===== src/rtl/retire_trace_buffer.sv =====
// Purpose: captures retired-instruction records in a FIFO for a trace consumer, and detects the
//          end-of-program syscall (instr 0xC with $v0 = 10) so it can drain the buffer and then halt.
// Latency: a push into an empty buffer shows on trace_* one cycle later (first-word-fall-through).
// Backpressure: trace_valid/trace_ready handshake on the output. The retire side cannot be stalled,
//               so a retire into a full buffer with no pop is dropped and sets sticky overflow.
// Ports:
//   clk, reset (synchronous, active high)
//   ret_valid, ret_pc, ret_instr, ret_wr_en, ret_wr_reg, ret_wr_data : retiring instruction record
//   v0_val : register $2 contents before this cycle's write; used for exit-syscall detection
//   trace_valid, trace_ready, trace_pc, trace_instr, trace_wr_en, trace_wr_reg, trace_wr_data : head record
//   level : current occupancy (0..DEPTH)
//   retired : count of accepted records (wraps)
//   overflow : sticky, a record was dropped
//   halt : exit syscall retired and the buffer has fully drained

// Purpose: generic single-clock FIFO; storage is not reset, pointers and count are.
// Latency: head_dat reflects a push into an empty FIFO one cycle after the push edge.
// Backpressure: none inside; the caller must not push when full unless it also pops.
module rtb_fifo #(
   parameter int WIDTH = 8,
   parameter int DEPTH = 8
) (
   input  logic                       clk,
   input  logic                       reset,
   input  logic                       push,
   input  logic [WIDTH-1:0]           push_dat,
   input  logic                       pop,
   output logic [WIDTH-1:0]           head_dat,
   output logic [$clog2(DEPTH):0]     level
);
   localparam int AW = $clog2(DEPTH);

   logic [WIDTH-1:0] mem [DEPTH];
   logic [AW-1:0]    wr_ptr;
   logic [AW-1:0]    rd_ptr;
   logic [AW:0]      count;

   // DEPTH is a power of two, so pointers wrap naturally at AW bits.
   always_ff @(posedge clk) begin
      if (reset) begin
         wr_ptr <= '0;
         rd_ptr <= '0;
         count  <= '0;
      end else begin
         if (push) wr_ptr <= wr_ptr + 1'b1;
         if (pop)  rd_ptr <= rd_ptr + 1'b1;
         case ({push, pop})
            2'b10:   count <= count + 1'b1;
            2'b01:   count <= count - 1'b1;
            default: count <= count;
         endcase
      end
   end

   // When full with push+pop, wr_ptr == rd_ptr: the old head is read out on this edge
   // and the slot is refilled, so the head never changes under a stalled consumer.
   always_ff @(posedge clk) begin
      if (push && !reset) mem[wr_ptr] <= push_dat;
   end

   assign head_dat = mem[rd_ptr];
   assign level    = count;
endmodule

module retire_trace_buffer #(
   parameter int DEPTH = 8
) (
   input  logic                   clk,
   input  logic                   reset,
   input  logic                   ret_valid,
   input  logic [31:0]            ret_pc,
   input  logic [31:0]            ret_instr,
   input  logic                   ret_wr_en,
   input  logic [4:0]             ret_wr_reg,
   input  logic [31:0]            ret_wr_data,
   input  logic [31:0]            v0_val,
   output logic                   trace_valid,
   input  logic                   trace_ready,
   output logic [31:0]            trace_pc,
   output logic [31:0]            trace_instr,
   output logic                   trace_wr_en,
   output logic [4:0]             trace_wr_reg,
   output logic [31:0]            trace_wr_data,
   output logic [$clog2(DEPTH):0] level,
   output logic [31:0]            retired,
   output logic                   overflow,
   output logic                   halt
);
   localparam int LW = $clog2(DEPTH) + 1;

   typedef struct packed {
      logic [31:0] pc;
      logic [31:0] instr;
      logic        wr_en;
      logic [4:0]  wr_reg;
      logic [31:0] wr_data;
   } rec_t;

   typedef enum logic [1:0] {
      RUN    = 2'd0,
      DRAIN  = 2'd1,
      HALTED = 2'd2
   } state_t;

   state_t state;
   state_t state_nxt;

   rec_t   in_rec;
   rec_t   head_rec;
   logic   full;
   logic   ret_ok;
   logic   push;
   logic   pop;
   logic   drop;
   logic   is_exit;

   assign in_rec = '{pc:      ret_pc,
                     instr:   ret_instr,
                     wr_en:   ret_wr_en,
                     wr_reg:  ret_wr_reg,
                     wr_data: ret_wr_data};

   assign full        = (level == LW'(DEPTH));
   assign trace_valid = (level != '0);

   // Reset wins over everything: no pop reported and no retire accepted in a reset cycle.
   assign pop     = trace_valid & trace_ready & ~reset;
   assign ret_ok  = ret_valid & ~reset & (state == RUN);
   assign push    = ret_ok & (~full | pop);
   assign drop    = ret_ok & full & ~pop;
   assign is_exit = (ret_instr == 32'h0000_000C) && (v0_val == 32'h0000_000A);

   rtb_fifo #(
      .WIDTH ($bits(rec_t)),
      .DEPTH (DEPTH)
   ) u_fifo (
      .clk      (clk),
      .reset    (reset),
      .push     (push),
      .push_dat (in_rec),
      .pop      (pop),
      .head_dat (head_rec),
      .level    (level)
   );

   assign trace_pc      = head_rec.pc;
   assign trace_instr   = head_rec.instr;
   assign trace_wr_en   = trace_valid & head_rec.wr_en;
   assign trace_wr_reg  = head_rec.wr_reg;
   assign trace_wr_data = head_rec.wr_data;

   always_ff @(posedge clk) begin
      if (reset) state <= RUN;
      else       state <= state_nxt;
   end

   always_comb begin
      state_nxt = state;
      case (state)
         // Exit is taken even if the syscall record itself was dropped on a full buffer.
         RUN:     if (ret_ok && is_exit) state_nxt = DRAIN;
         // Halt on the edge where occupancy reaches zero (no pushes happen in DRAIN).
         DRAIN:   if ((level == '0) || ((level == LW'(1)) && pop)) state_nxt = HALTED;
         HALTED:  state_nxt = HALTED;
         default: state_nxt = RUN;
      endcase
   end

   always_ff @(posedge clk) begin
      if (reset) begin
         retired  <= '0;
         overflow <= 1'b0;
      end else begin
         if (push) retired  <= retired + 32'd1;
         if (drop) overflow <= 1'b1;
      end
   end

   assign halt = (state == HALTED);
endmodule


===== config.mk =====
export PLATFORM = asap7
export DESIGN_NAME = retire_trace_buffer
export DESIGN_NICKNAME = d
export VERILOG_FILES = /design/src/rtl/retire_trace_buffer.sv
export SDC_FILE = /design/constraint.sdc
export NUM_CORES = 1
export LEC_CHECK = 0
export ABC_AREA = 1
export BUFFER_PORTS_ARGS = -buffer_cell BUFx4_ASAP7_75t_R
export CORE_UTILIZATION = 62
export CORNER = WC
export CTS_CLUSTER_SIZE = 14
export DETAILED_ROUTE_END_ITERATION = 6
export PLACE_DENSITY = 0.83
export SYNTH_ARGS = -nofsm -noshare
export SYNTH_HDL_FRONTEND = slang
export SYNTH_HIERARCHICAL = 1
export SYNTH_MINIMUM_KEEP_SIZE = 0
export SYNTH_SLANG_ARGS = --single-unit

===== constraint.sdc =====
# times in ps, capacitances in fF
create_clock -name clk -period 680 [get_ports clk]
set_input_delay 34 -clock clk [delete_from_list [all_inputs] [get_ports clk]]
set_output_delay 34 -clock clk [all_outputs]
set_load 5 [all_outputs]

===== asap7_excerpts/config.mk =====
# Some lines of asap7/config.mk
# A value set with ?= is a default, which the design's own settings replace.
export DONT_USE_CELLS          = *x1p*_ASAP7* *xp*_ASAP7*
export DONT_USE_CELLS          += SDF* ICG*
export IO_PLACER_H             ?= M4
export IO_PLACER_V             ?= M5
export PLACE_DENSITY ?= 0.60
export MIN_ROUTING_LAYER       ?= M2
export MIN_CLK_ROUTING_LAYER   ?= M4
export MAX_ROUTING_LAYER       ?= M7

===== asap7_excerpts/tech.lef =====
# Some lines of asap7/lef/asap7_tech_1x_201209.lef
LAYER M1
  TYPE ROUTING ;
  DIRECTION VERTICAL ;
  PITCH 0.036 ;
  WIDTH 0.018 ;
END M1
LAYER M2
  TYPE ROUTING ;
  DIRECTION HORIZONTAL ;
  WIDTH 0.018 ;
  PITCH 0.045 0.036 ;
END M2
LAYER M3
  TYPE ROUTING ;
  DIRECTION VERTICAL ;
  PITCH 0.036 ;
  WIDTH 0.018 ;
END M3
LAYER M4
  TYPE ROUTING ;
  DIRECTION HORIZONTAL ;
  PITCH 0.048 ;
  WIDTH 0.024 ;
END M4
LAYER M5
  TYPE ROUTING ;
  DIRECTION VERTICAL ;
  PITCH 0.048 ;
  WIDTH 0.024 ;
END M5
LAYER M6
  TYPE ROUTING ;
  DIRECTION HORIZONTAL ;
  PITCH 0.064 ;
  WIDTH 0.032 ;
END M6
LAYER M7
  TYPE ROUTING ;
  DIRECTION VERTICAL ;
  PITCH 0.064 ;
  WIDTH 0.032 ;
  TYPE ROUTING ;
  DIRECTION VERTICAL ;
END M7
# Some lines of asap7/lef/asap7sc7p5t_28_R_1x_220121a.lef
SITE asap7sc7p5t
  CLASS CORE ;
  SIZE 0.054 BY 0.270 ;
END asap7sc7p5t

===== asap7_excerpts/setRC.tcl =====
# Some lines of asap7/setRC.tcl
# Resistance in kohm and capacitance in fF, per um of wire. Final timing uses extracted values instead.
set_layer_rc -layer M2 -resistance 4.62311E-02 -capacitance 1.84542E-01
set_layer_rc -layer M3 -resistance 3.63251E-02 -capacitance 1.53955E-01
set_layer_rc -layer M4 -resistance 2.03083E-02 -capacitance 1.89434E-01
set_layer_rc -layer M5 -resistance 1.93005E-02 -capacitance 1.71593E-01
set_layer_rc -layer M6 -resistance 1.18619E-02 -capacitance 1.76146E-01
set_layer_rc -layer M7 -resistance 1.25311E-02 -capacitance 1.47030E-01
set_wire_rc -signal -resistance 3.23151E-02 -capacitance 1.73323E-01
set_wire_rc -clock -resistance 5.13971E-02 -capacitance 1.44549E-01

===== asap7_excerpts/cells.lib =====
/* Excerpt of the cell library that the flow read, with its values unchanged. Cells: for some kinds
   of gate, the type with the most instances after synthesis (run 1). It also covers part of the
   worst setup path after synthesis (run 1). Some of that path's arcs have their delay table, in
   full. Units and nominal conditions, the same in each file, are given once. Other cells,
   attributes and tables are omitted. */
/* asap7/lib/NLDM/asap7sc7p5t_AO_RVT_SS_nldm_211120.lib.gz */
library (asap7sc7p5t_AO_RVT_SS_nldm_211120) {
  delay_model : table_lookup;
  capacitive_load_unit (1,ff);
  leakage_power_unit : "1pW";
  time_unit : "1ps";
  voltage_unit : "1V";
  nom_temperature : 100;
  nom_voltage : 0.63;
  operating_conditions (PVT_0P63V_100C) {
    process : 1;
    temperature : 100;
    voltage : 0.63;
  }
  cell (AO21x1_ASAP7_75t_R) {
    area : 0.08748;
    leakage_power () {
      value : 1595.57;
    }
    pin (Y) {
      direction : output;
      function : "(A1 * A2) + (B)";
    }
    pin (A1) {
      direction : input;
      capacitance : 0.514506;
    }
    pin (A2) {
      direction : input;
      capacitance : 0.528252;
    }
    pin (B) {
      direction : input;
      capacitance : 0.529141;
    }
  }
}
/* asap7/lib/NLDM/asap7sc7p5t_INVBUF_RVT_SS_nldm_220122.lib.gz */
library (asap7sc7p5t_INVBUF_RVT_SS_nldm_211120) {
  lu_table_template (delay_template_7x7_x1) {
    variable_1 : input_net_transition;
    variable_2 : total_output_net_capacitance;
  }
  cell (BUFx2_ASAP7_75t_R) {
    area : 0.0729;
    leakage_power () {
      value : 1885.9;
    }
    pin (Y) {
      direction : output;
      function : "A";
    }
    pin (A) {
      direction : input;
      capacitance : 0.5065;
    }
  }
  cell (BUFx6f_ASAP7_75t_R) {
    area : 0.1458;
    pin (Y) {
      direction : output;
      function : "A";
      timing () {
        related_pin : "A";
        timing_sense : positive_unate;
        timing_type : combinational;
        cell_rise (delay_template_7x7_x1) {
          index_1 ("5, 10, 20, 40, 80, 160, 320");
          index_2 ("2.88, 5.76, 11.52, 23.04, 46.08, 92.16, 184.32");
          values ( \
            "20.5335, 24.3213, 31.0418, 43.7513, 68.6791, 118.332, 217.476", \
            "22.4354, 26.2877, 32.9521, 45.683, 70.6435, 120.283, 219.439", \
            "26.0903, 29.8465, 36.5101, 49.2132, 74.2049, 123.891, 223.056", \
            "32.6793, 36.4116, 43.1712, 55.8653, 80.8319, 130.511, 229.672", \
            "41.9632, 45.89, 52.7456, 65.4894, 90.5078, 140.126, 239.295", \
            "55.0518, 59.2984, 66.3618, 79.146, 104.113, 153.693, 252.871", \
            "72.2747, 77.3622, 84.9622, 97.9026, 122.668, 172.183, 271.924" \
          );
        }
      }
    }
    pin (A) {
      direction : input;
      capacitance : 1.11924;
    }
  }
  cell (INVx1_ASAP7_75t_R) {
    area : 0.04374;
    pin (Y) {
      direction : output;
      function : "!A";
      timing () {
        related_pin : "A";
        timing_sense : negative_unate;
        timing_type : combinational;
        cell_rise (delay_template_7x7_x1) {
          index_1 ("5, 10, 20, 40, 80, 160, 320");
          index_2 ("0.72, 1.44, 2.88, 5.76, 11.52, 23.04, 46.08");
          values ( \
            "9.93603, 14.6233, 23.8787, 42.3144, 79.1168, 152.711, 299.817", \
            "11.7055, 16.4251, 25.6911, 44.1006, 80.8881, 154.471, 301.598", \
            "15.21, 20.0288, 29.3156, 47.7034, 84.4857, 158.116, 305.027", \
            "20.1677, 26.8262, 36.9058, 55.3468, 92.0173, 165.379, 312.396", \
            "26.7299, 36.0015, 49.924, 70.5385, 107.323, 180.453, 327.172", \
            "35.0102, 47.861, 67.3146, 96.2208, 137.845, 211.234, 357.597", \
            "45.5214, 63.2034, 89.6068, 130.32, 188.379, 272.288, 419.513" \
          );
        }
      }
    }
    pin (A) {
      direction : input;
      capacitance : 0.578766;
    }
  }
}
/* asap7/lib/NLDM/asap7sc7p5t_SEQ_RVT_SS_nldm_220123.lib */
library (asap7sc7p5t_SEQ_RVT_SS_nldm_220123) {
  cell (DFFHQNx1_ASAP7_75t_R) {
    area : 0.2916;
    leakage_power () {
      value : 3148.24;
    }
    pin (QN) {
      direction : output;
      function : "IQN";
    }
    pin (CLK) {
      direction : input;
      capacitance : 0.446638;
    }
    pin (D) {
      direction : input;
      capacitance : 0.524726;
    }
    ff (IQN,IQNN) {
      clocked_on : "CLK";
      next_state : "!D";
    }
  }
}
/* asap7/lib/NLDM/asap7sc7p5t_SIMPLE_RVT_SS_nldm_211120.lib.gz */
library (asap7sc7p5t_SIMPLE_RVT_SS_nldm_211120) {
  lu_table_template (delay_template_7x7_x1) {
    variable_1 : input_net_transition;
    variable_2 : total_output_net_capacitance;
  }
  cell (NAND2x1_ASAP7_75t_R) {
    area : 0.08748;
    leakage_power () {
      value : 1019.9;
    }
    pin (Y) {
      direction : output;
      function : "(!A) + (!B)";
    }
    pin (A) {
      direction : input;
      capacitance : 0.924899;
    }
    pin (B) {
      direction : input;
      capacitance : 0.924444;
    }
  }
  cell (NAND2x2_ASAP7_75t_R) {
    area : 0.1458;
    pin (Y) {
      direction : output;
      function : "(!A) + (!B)";
      timing () {
        related_pin : "A";
        timing_sense : negative_unate;
        timing_type : combinational;
        cell_fall (delay_template_7x7_x1) {
          index_1 ("5, 10, 20, 40, 80, 160, 320");
          index_2 ("1.44, 2.88, 5.76, 11.52, 23.04, 46.08, 92.16");
          values ( \
            "10.3415, 13.5526, 19.9068, 32.5684, 57.8517, 108.4, 209.45", \
            "11.9197, 15.1628, 21.5337, 34.2076, 59.4961, 110.036, 211.097", \
            "14.4931, 17.9546, 24.353, 37.0428, 62.3355, 112.922, 213.964", \
            "18.0877, 22.2711, 29.5477, 42.3954, 67.8108, 118.334, 219.322", \
            "22.9801, 28.4405, 37.457, 52.4143, 78.4408, 128.846, 230.238", \
            "28.4768, 36.2858, 48.2691, 67.5637, 97.9815, 150.687, 251.594", \
            "33.2281, 44.5056, 62.0532, 88.3491, 127.489, 189.417, 294.918" \
          );
        }
      }
    }
    pin (A) {
      direction : input;
      capacitance : 1.79122;
    }
    pin (B) {
      direction : input;
      capacitance : 1.91095;
    }
  }
  cell (OR3x1_ASAP7_75t_R) {
    area : 0.08748;
    leakage_power () {
      value : 1201.74;
    }
    pin (Y) {
      direction : output;
      function : "(A) + (B) + (C)";
    }
    pin (A) {
      direction : input;
      capacitance : 0.549179;
    }
    pin (B) {
      direction : input;
      capacitance : 0.510903;
    }
    pin (C) {
      direction : input;
      capacitance : 0.511424;
    }
  }
}

======== The excerpt's cells in the synthesized netlist (run 1) ========
cells by type
  cell              count  total area (µm²)
  AO21x1            1135   99.290
  NAND2x1           1070   93.604
  DFFHQNx1          864    251.942
  OR3x1             717    62.723
  BUFx2             463    33.753
  INVx1             374    16.359
  NAND2x2           6      0.875
  BUFx6f            3      0.437
  other types (27)  860    96.228
  total             5492   655.211

======== Worst setup path after synthesis (run 1), arc by arc ========
OpenSTA, ideal clock, no wires.
launch
  kind .................................... reg-to-reg
  launch clock arrival .................... 0.0 ps
arcs
  cell      arc        edges         slew at the input (ps)  fanout  load (fF)  cell delay (ps)  output arrival (ps)
  DFFHQNx1  CLK to QN  rise to fall  0.0                     3       2.62       86.2             86.2
  INVx1     A to Y     fall to rise  52.3                    5       9.63       84.7             170.9
  INVx2     A to Y     rise to fall  142.1                   4       3.74       44.6             215.4
  NAND2x1   B to Y     fall to rise  49.5                    1       0.91       26.7             242.2
  NOR2x1    A to Y     rise to fall  44.2                    2       1.35       28.8             271.0
  AOI21x1   A2 to Y    fall to rise  28.3                    3       3.25       37.1             308.1
  BUFx6f    A to Y     rise to rise  57.7                    10      8.45       43.8             351.9
  BUFx4f    A to Y     rise to rise  27.4                    12      12.70      48.0             399.9
  NAND2x2   A to Y     rise to fall  50.7                    5       4.40       28.0             427.9
  NOR2x1    B to Y     fall to rise  30.2                    2       1.70       25.9             453.7
  BUFx3     A to Y     rise to rise  39.0                    10      6.71       46.0             499.8
  NAND2x2   B to Y     rise to fall  38.1                    6       3.73       24.7             524.4
  BUFx6f    A to Y     fall to fall  28.2                    10      8.04       37.3             561.7
  BUFx4f    A to Y     fall to fall  21.0                    10      9.24       41.1             602.8
  NAND2x1   B to Y     fall to rise  30.0                    1       0.53       18.9             621.7
  OA21x2    B to Y     rise to rise  25.2                    1       0.52       32.9             654.5
at the end point
  arrival ................................. 654.5 ps
  data required time ...................... 651.8 ps
  setup slack ............................. -2.7 ps

==> summary.md, run 1 <==
| Metric | Value |
|---|---|
| Status | finished, final reports clean |
| Share of layout cells above drive strength 1 | 20.4% |
| Crit path buffers/inverters | 3 |
| Tcrit/Tclk final | 98.6% |
| Slew @ Worst Pin | 271 ps |
| Sink Count | 864 |
| Wire length per cell | 2.60 um |
| Routed length on M3 | 7870 um |
| Endpoints failing setup | 0 |
| CTS max path bufs | 3 |
| Worst Setup Path Type | register to output pin |
| Clock power frac | 29.6% |
| Top cell family by delay on the critical path | buffers and inverters |
| RSZ-0062 raised after global routing | no |
| Sw frac | 28.1% |
| CP arrival | 636 ps |
| DR WL M4 | 2330 um |
| First-pass GRT wire length | 24300 um |
| Total Wirelength | 15900 um |
| Number of synthesized register bits | 864 |
| Ys Warns | 33 |
| Net switching power | 0.928 mW |
| CP peak stage delay | 134 ps |
| Vias in the first global route | 46.1k |
| Slew headroom | 15.2% |
| Grt total ovfl | 0 |
| DR iter-0 viols | 1137 |
| Inserted Diodes | 0 |
| Hold_ws | 9.06 ps |
| Slew Viols, Final | 0 |
| Setup TNS | 0 ps |
| Top-count cell post-synth | AO21x1 |
| Via count | 50.4k |
| Most used DFF post-synth | DFFHQNx1 |
| Global placement routability congestion | 0.558 |
| HPWL after DPL | 8890 um |
| Number of iterations in the first detailed-routing pass | 6 |
| Area growth, synth to finish | 9.29% |
| Core area | 1050 um^2 |
| Clock root cell | BUFx8 |
| Largest net degree at the start of global routing | 91 |
| All-Layer GR Usage | 15.5% |
| Cells along the critical path | INVx5 -> BUFx8 -> OA21x2 -> AOI21x1 -> AOI22x1 -> BUFx4 |
| Mapped Cells | 5492 |
| Int Pwr | 2.37 mW |
| Total of max-cap violations | 0 |
| Top cells by area, synth | DFFHQNx1 38%, AO21x1 15%, NAND2x1 14% |
| Leading area contributor after synthesis | DFFHQNx1 |
| Max Fclk | 1490 MHz |
| Starting Density | 62.3% |
| Syn nets | 5631 |
| Port Buf Inserts | 278 |
| Vias per inst | 8.25 |
| Synth top area share | 38.5% |
| Pleak | 9110 nW |
| CP max stage cell | DFFHQNx3 |
| Mapped cell area | 655 um^2 |
| M2 WL | 5360 um |
| DR top layer | M6 |
| Pre-CTS WS | 48.8 ps |
| Min cycle time layout | 670 ps |
| Post-Route Skew | 12.3 ps |
| Worst EP required | 646 ps |
| H-Tree Depth | 3 |
| Sequential share of power | 45.9% |
| Worst-path clk slew | 18 ps |
| Num CTS Buffers | 71 |
| Post-route setup slack | 9.82 ps |
| Clock Latency Late Sink | 142 ps |
| Endpoints failing hold | 0 |
| Fill cell count | 5365 |
| Die ar. | 1190 um^2 |
| Row Count | 120 |
| Antenna-violating nets left | 0 |
| DR DRC count | 0 |
| Die Wd | 34.5 um |
| Most frequent cells after synthesis | 1135 x AO21x1, 1070 x NAND2x1, 864 x DFFHQNx1 |
| Critical Path Start Type | register |
| Asr flop ratio synth | 0% |
| Sequential area share after synthesis | 38.5% |
| Syn_area_per_cell | 0.119 um^2 |
| Chip Height | 34.5 um |
| Critical path peak fanout | 86 |
| Crit end category | output pin |
| Min-Delay Path Class | primary input to register |
| Layout net count | 5927 |
| IO Count | 279 |
| CTS tree | done |
| Post-synth cell types | 35 |
| Max VDD drop | 0.00273 V |
| Power Density | 4620 nW/um^2 |
| Comb pwr share | 24.4% |
==> per-stage QoR <==
stage	instance area [um^2]	util [%]	total power [mW]	cells
after floorplan	655	-	2.16	5492
after global placement	670	63.7	2.32	5701
after detailed placement	670	63.7	2.33	5701
after CTS	715	68.0	3.30	6096
after global routing	716	68.1	3.38	6103
final	716	68.1	3.31	6103
==> state kept, by name, summed over array words and instances, names as in the netlist, named ones only <==
register       cells
retired           32
u_fifo/level       4
u_fifo/mem       816
overflow           1
u_fifo/wr_ptr      3
state              2
u_fifo/rd_ptr      3
==> logic make-up after synthesis <==
family	Yosys count	synth area share (%)
adder cells (fa/ha/maj)	1	0.0312
XOR/XNOR	3	0.0757
AND/OR/NAND/NOR	1932	26.2
AO/OA/AOI/OAI	1806	26.9
buffers and inverters	886	8.32
flip-flops	864	38.5
==> path summary, 6_finish.rpt <==
path / endpoint / slack, ps / from / depth (start not counted)
max: trace_instr[0] / 10 / register / 6
min: u_fifo/mem[2][93] / 9 / ret_pc[23] / 5
max reg2reg: u_fifo/mem[3][29] / 22 / u_fifo/level[1] / 12
min reg2reg: retired[1] / 91 / retired[1] / 1
==> area by class of cell <==
| class | count | area [um^2] | share of cell area, % |
|---|---|---|---|
| clock buffer | 86 | 23.1 | 3.22 |
| clock inverter | 1 | 0.0729 | 0.0102 |
| inverter | 386 | 17.5 | 2.45 |
| multi-input combinational | 3742 | 349 | 48.7 |
| sequential | 864 | 252 | 35.2 |
| tap | 301 | 8.78 | 1.23 |
| timing repair buffer | 723 | 65.9 | 9.20 |
==> metal layers <==
metal	global-route usage (%)	up-vias
M3	32.7	4112
M5	2.18	6
M7	0	-
M4	3.74	355
M2	36.9	27000
M1	-	18900
M6	0	0
==> worst register-to-register path, stage delays in order, from the launching register on <==
cell      delay [ps]
DFFHQNx1          99
INVx1             46
INVx1             34
NAND2x1           33
NOR2x1            27
AOI21x1           35
NAND2x2           28
NOR2x1            57
NAND2x2           63
BUFx5             83
NAND2x1           63
OA21x2            39
BUFx2             27
==> timing repair <==
item,CTS,global route
endpoints found under the hold margin,828,4
endpoints found under the setup margin,2,57
gates resized for setup,3,12
setup buffers,0,3
hold buffers,308,4
==> power by group through the flow <==
stage	registers, mW	logic, mW	clock network (mW)
6_report	1.52	0.808	0.980
2_1_floorplan	1.54	0.620	0
5_1_grt	1.52	0.840	1.02
3_5_place_dp	1.55	0.778	0
4_1_cts	1.52	0.805	0.976
3_3_place_gp	1.55	0.773	0
==> layout by cell type (no fill, tap or decap), types with 2 or more instances in the layout <==
cell | synthesis | routed
AND2x2 | 19 | 19
AND3x1 | 20 | 20
AND4x1 | 2 | 2
AO21x1 | 1135 | 1135
AOI211x1 | 2 | 2
AOI21x1 | 234 | 234
AOI22x1 | 102 | 102
BUFx10 | 0 | 2
BUFx16f | 0 | 64
BUFx2 | 463 | 358
BUFx3 | 23 | 31
BUFx4 | 4 | 279
BUFx5 | 0 | 20
BUFx6f | 3 | 43
BUFx8 | 0 | 10
DFFHQNx1 | 864 | 861
DFFHQNx3 | 0 | 3
INVx1 | 374 | 367
INVx2 | 9 | 8
INVx3 | 3 | 4
INVx4 | 0 | 4
INVx5 | 0 | 2
INVx6 | 0 | 2
NAND2x1 | 1070 | 1070
NAND2x2 | 6 | 6
NAND3x1 | 10 | 10
NOR2x1 | 52 | 52
NOR2x2 | 5 | 5
NOR3x1 | 12 | 12
OA21x2 | 315 | 315
OAI21x1 | 16 | 16
OR3x1 | 717 | 717
OR4x1 | 15 | 15
XOR2x2 | 2 | 2
Note: power is estimated with default switching activity, not from simulation.
==> run 2, diff against run 1 <==
--- a/config.mk
+++ b/config.mk
@@ -12,8 +12,10 @@
 export CTS_CLUSTER_SIZE = 14
 export DETAILED_ROUTE_END_ITERATION = 6
 export PLACE_DENSITY = 0.83
+export SETUP_SLACK_MARGIN = 40.0
 export SYNTH_ARGS = -nofsm -noshare
 export SYNTH_HDL_FRONTEND = slang
 export SYNTH_HIERARCHICAL = 1
 export SYNTH_MINIMUM_KEEP_SIZE = 0
 export SYNTH_SLANG_ARGS = --single-unit
+export TNS_END_PERCENT = 50
==> run 2 against run 1 <==
Effect of this change: largest power group unchanged; cell count shrank 0.15%; non-clock buffer count shrank 8; worst setup slack gained 15 ps; sequential power is essentially flat; critical path depth grew 4; wire length shrank 0.14%; global-route usage is essentially flat; via count shrank 0.70%; combinational power is essentially flat; worst hold slack lost 0.31 ps; the run now ends with slew limit unresolved; power grew 0.68%; register-to-register slack gained 3 ps.
==> summary.md, run 2 (synthesis gave the netlist of run 1 again) <==
| Metric | Value |
|---|---|
| Status | finished, violations left |
| Failing checks | slew limit |
| Most frequent cells in the layout | 1135 x AO21x1, 1070 x NAND2x1, 861 x DFFHQNx1 |
| DR WL M4 | 2220 um |
| Slew @ Worst Pin | 369 ps |
| Total of max-cap violations | 0 |
| Port Buf Inserts | 278 |
| CTS max path bufs | 3 |
| Final instance area | 717 um^2 |
| Global placement routability congestion | 0.555 |
| Number of iterations in the first detailed-routing pass | 4 |
| Power Density | 4640 nW/um^2 |
| Vias in the first global route | 45.6k |
| Endpoints failing setup | 0 |
| Endpoints failing hold | 0 |
| Reg-to-reg critical path endpoint | u_fifo/mem[4][55] |
| Vias per inst | 8.20 |
| Worst Setup Path Type | register to register |
| Area growth, synth to finish | 9.40% |
| Placed Instance Area | 668 um^2 |
| Crit path to | u_fifo/mem[4][55] |
| Sink Count | 864 |
| Crit end category | register |
| Via count | 50.0k |
| Inserted Diodes | 0 |
| Post-Route Skew | 13.8 ps |
| DR DRC count | 0 |
| Min-Delay Path Class | primary input to register |
| Clock Latency Late Sink | 145 ps |
| R2R depth | 10 |
| Slew headroom | -15.4% |
| Die ar. | 1190 um^2 |
| Share of layout cells above drive strength 1 | 20.3% |
| Max Fclk | 1530 MHz |
| Die Wd | 34.5 um |
| Setup TNS | 0 ps |
| Min cycle time layout | 655 ps |
| CTS tree | done |
| Row Count | 120 |
| Core area | 1050 um^2 |
| Biggest register | u_fifo/mem |
| Util after Layout | 68.2% |
| Num CTS Buffers | 71 |
| M2 WL | 5510 um |
| Routed length on M3 | 7790 um |
| Slew Viols, Final | 59 |
| Worst-path clk slew | 19 ps |
| Layout net count | 5920 |
| R2r setup slk | 25 ps |
| Max FFs per register | 816 |
| IO Count | 279 |
| DR iter-0 viols | 1220 |
| All-Layer GR Usage | 15.5% |
| HPWL after DPL | 8800 um |
| Total Wirelength | 15900 um |
| Antenna-violating nets left | 0 |
| Commonest non-fill, non-tap cell in the layout | AO21x1 |
| Worst reg2reg path startpoint | u_fifo/level[1] |
| Clock root cell | BUFx8 |
| CP arrival | 770 ps |
| Worst EP required | 795 ps |
| Tcrit/Tclk final | 96.3% |
| First-pass GRT wire length | 24200 um |
| Worst Setup SP | u_fifo/level[1] |
| Pleak | 9140 nW |
| H-Tree Depth | 3 |
| RSZ-0062 raised after global routing | yes |
| Largest net degree at the start of global routing | 102 |
| Max VDD drop | 0.00320 V |
| Critical Path Start Type | register |
| Critical path peak fanout | 101 |
| Chip Height | 34.5 um |
| Starting Density | 62.3% |
| Wire length per cell | 2.60 um |
| Grt total ovfl | 0 |
run 2: cell count changes in the layout (fill, tap and decap cells not counted), moves of 2 or more:
cell and change:
BUFx10 +3, INVx1 -2, BUFx16f +2, INVx8 +4, BUFx6f -3, BUFx3 -9, INVx5 -2, BUFx2 -9
run 2: critical path, stage by stage (launching register included):
cell	delay, ps
DFFHQNx1	107
INVx3	28
INVx1	29
NAND2x1	27
NOR2x1	25
AOI21x1	28
NAND2x2	42
NOR2x2	64
BUFx6f	66
AO21x1	81
NAND2x1	23
run 2: power breakdown:
group	leakage, nW	total (mW)	internal (mW)	switching, mW
sequential	2800	1.52	1.43	0.0831
clock	512	1.00	0.563	0.437
combinational	5830	0.810	0.386	0.418
total	9140	3.33	2.38	0.938
run 2: how the worst min path moves through the flow:
stage | from | endpoint | depth (start not counted)
finish | ret_pc[19] | u_fifo/mem[7][89] | 5
global placement | reset | retired[8] | 2
CTS | ret_wr_reg[4] | u_fifo/mem[5][36] | 5
global route | ret_pc[14] | u_fifo/mem[2][84] | 5
detailed placement | reset | retired[4] | 2
floorplan | reset | u_fifo/wr_ptr[0] | 2
run 2: layout make-up:
type	instances	area [um^2]
clock buffers	81	23.2
multi-input cells	3742	349
flip-flops and latches	864	252
fillers	5356	335
clock inverters	4	0.510
inverters	386	17.7
repair buffers	715	65.7
repair inverters	1	0.0875
well taps	301	8.78
run 2: per-stage QoR:
stage	worst slack (ps)	cells	hold slack [ps]	total power, mW
finish	25.2	6094	8.75	3.33
detailed placement	67.7	5686	85.9	2.33
CTS	36.3	6087	0.0428	3.32
global placement	76.6	5686	85.2	2.32
global route	34.9	6094	0.996	3.40
floorplan	46.3	5492	47.1	2.16
run 2: per-layer routing:
layer | share of wire [%] | global-route usage, %
M7 | 0 | 0
M4 | 14 | 3.56
M2 | 35 | 37.5
M5 | 2.1 | 2.34
M6 | 0.013 | 0
M3 | 49 | 32.0
run 2: repair_timing:
item                                   4_1_cts  5_1_grt
cloned                                       0        1
setup endpoints to repair                   99      290
hold buffers                               312        2
gates resized for setup                     11       22
endpoints found under the hold margin      832        2
setup buffers                                4        4
==> run 3, diff against run 2 <==
--- a/config.mk
+++ b/config.mk
@@ -11,7 +11,7 @@
 export CORNER = WC
 export CTS_CLUSTER_SIZE = 14
 export DETAILED_ROUTE_END_ITERATION = 6
-export PLACE_DENSITY = 0.83
+export PLACE_DENSITY = 0.82
 export SETUP_SLACK_MARGIN = 40.0
 export SYNTH_ARGS = -nofsm -noshare
 export SYNTH_HDL_FRONTEND = slang
==> run 3 against run 2 <==
Effect of this change: the flow now finishes without violations; fmax increased by 3.1%; count of clock-buffer cells in the layout down 2; non-clock buffer count grew 6; power shrank 0.94%; sequential power is essentially flat; cell area about the same; sequential cell count did not move; worst hold slack improved by 1.4 ps; core utilization decreased by 0.065 points; first-iteration DRC count shrank 7.2%; die area unchanged.
==> summary.md, run 3 (synthesis gave the netlist of run 1 again) <==
| Metric | Value |
|---|---|
| Starting Density | 62.3% |
| Vias in the first global route | 45.5k |
| Vias per inst | 8.28 |
| Comb pwr share | 24.5% |
| CTS tree | done |
| Post-route setup slack | 45.0 ps |
| Multi-input logic area | 349 um^2 |
| Die ar. | 1190 um^2 |
| H-Tree Depth | 3 |
| Global placement routability congestion | 0.566 |
| Total Wirelength | 16100 um |
| Critical path peak fanout | 74 |
| Reg area | 252 um^2 |
| Worst Setup Path Type | register to register |
| Clock power frac | 29.4% |
| Min-Delay Path Class | primary input to register |
| Share of layout cells above drive strength 1 | 20.3% |
| Power Density | 4600 nW/um^2 |
| Number of iterations in the first detailed-routing pass | 5 |
| Max Fclk | 1570 MHz |
| Area growth, synth to finish | 9.29% |
| Critical Path Start Type | register |
| Sequential share of power | 46.1% |
| Int Pwr | 2.36 mW |
| Grt total ovfl | 0 |
| Core area | 1050 um^2 |
| Crit end category | register |
| Chip Height | 34.5 um |
| Commonest non-fill, non-tap cell in the layout | AO21x1 |
| Min cycle time layout | 635 ps |
| Max VDD drop | 0.00404 V |
| Antenna-violating nets left | 0 |
| Max FFs per register | 816 |
| Most frequent cells in the layout | 1135 x AO21x1, 1070 x NAND2x1, 861 x DFFHQNx1 |
| Biggest register | u_fifo/mem |
| Pre-CTS WS | 63.4 ps |
| Sw frac | 28.1% |
| Clock root cell | BUFx8 |
| Slew headroom | 13.6% |
| Sink Count | 864 |
| Endpoints failing setup | 0 |
| DR WL M4 | 2230 um |
| Pleak | 9120 nW |
| CP arrival | 748 ps |
| Status | finished, final reports clean |
| Layout net count | 5926 |
| Inserted Diodes | 0 |
| DR iter-0 viols | 1132 |
| CTS max path bufs | 3 |
| IO Count | 279 |
| Fill cell count | 5472 |
| Post-Route Skew | 13.8 ps |
| Via count | 50.4k |
| Die Wd | 34.5 um |
| All-Layer GR Usage | 15.6% |
| Port Buf Inserts | 278 |
| Total of max-cap violations | 0 |
| Setup TNS | 0 ps |
| Num CTS Buffers | 71 |
| DR DRC count | 0 |
| Wire length per cell | 2.64 um |
| RSZ-0062 raised after global routing | yes |
| Row Count | 120 |
| Largest net degree at the start of global routing | 104 |
| M2 WL | 5610 um |
| Clock Latency Late Sink | 143 ps |
| First-pass GRT wire length | 24300 um |
| Tcrit/Tclk final | 93.4% |
| Endpoints failing hold | 0 |
| Routed length on M3 | 7930 um |
| Net switching power | 0.927 mW |
| Slew @ Worst Pin | 277 ps |
| Worst-path clk slew | 19 ps |
| Worst EP required | 793 ps |
| Slew Viols, Final | 0 |
| HPWL after DPL | 8880 um |
-- run 3: routing by layer --
metal  part of all wire (%)  track usage [%]
M2                       35             37.6
M3                       49             32.7
M7                        0                0
M5                      1.9             2.27
M4                       14             3.29
M6                   0.0062                0
-- run 3: metrics by stage --
step / instances / total power, mW / util, % / hold WS [ps] / instance area [um^2]
floorplan: 5492 / 2.16 / - / 47.1 / 655
global placement: 5703 / 2.32 / 63.7 / 86.9 / 670
detailed placement: 5703 / 2.33 / 63.7 / 87.6 / 670
CTS: 6091 / 3.29 / 68.0 / 0.0733 / 715
global route: 6095 / 3.37 / 68.1 / 0.323 / 716
finish: 6095 / 3.30 / 68.1 / 10.2 / 716
-- run 3: worst paths after layout --
check | cells after the start | startpoint | slack, ps | to
min | 4 | ret_instr[25] | 10 | u_fifo/mem[3][63]
max | 11 | u_fifo/level[1] | 45 | u_fifo/mem[2][52]
max reg2reg | 11 | u_fifo/level[1] | 45 | u_fifo/mem[2][52]
min reg2reg | 2 | u_fifo/mem[7][92] | 94 | u_fifo/mem[7][92]
-- run 3: area by class of cell --
type	count	area share [%]
repair buffers	721	9.24
flip-flops and latches	864	35.2
well taps	301	1.23
inverters	386	2.47
clock inverters	1	0.0102
multi-input cells	3742	48.7
clock buffers	79	3.15
repair inverters	1	0.0122
-- run 3: critical path, cell delays in order (launching register included) --
cell	delay (ps)
DFFHQNx1	107
INVx3	28
INVx1	30
NAND2x1	27
NOR2x1	25
AOI21x1	28
NAND2x2	41
NOR2x2	62
BUFx2	71
BUFx6f	68
AO21x1	60
NAND2x1	22
-- run 3: what timing repair did --
item                                    4_1_cts  5_1_grt
hold buffers                                306        1
setup buffers                                 2        2
endpoints found under the setup margin       94      360
cloned                                        0        1
resized for setup                            17       16
endpoints found under the hold margin       833        1
-- run 3: power by group through the flow --
stage | clock network [mW] | registers [mW] | logic [mW]
6_report | 0.969 | 1.52 | 0.809
5_1_grt | 1.00 | 1.53 | 0.841
4_1_cts | 0.965 | 1.52 | 0.807
3_5_place_dp | 0 | 1.55 | 0.779
3_3_place_gp | 0 | 1.55 | 0.773
2_1_floorplan | 0 | 1.54 | 0.620
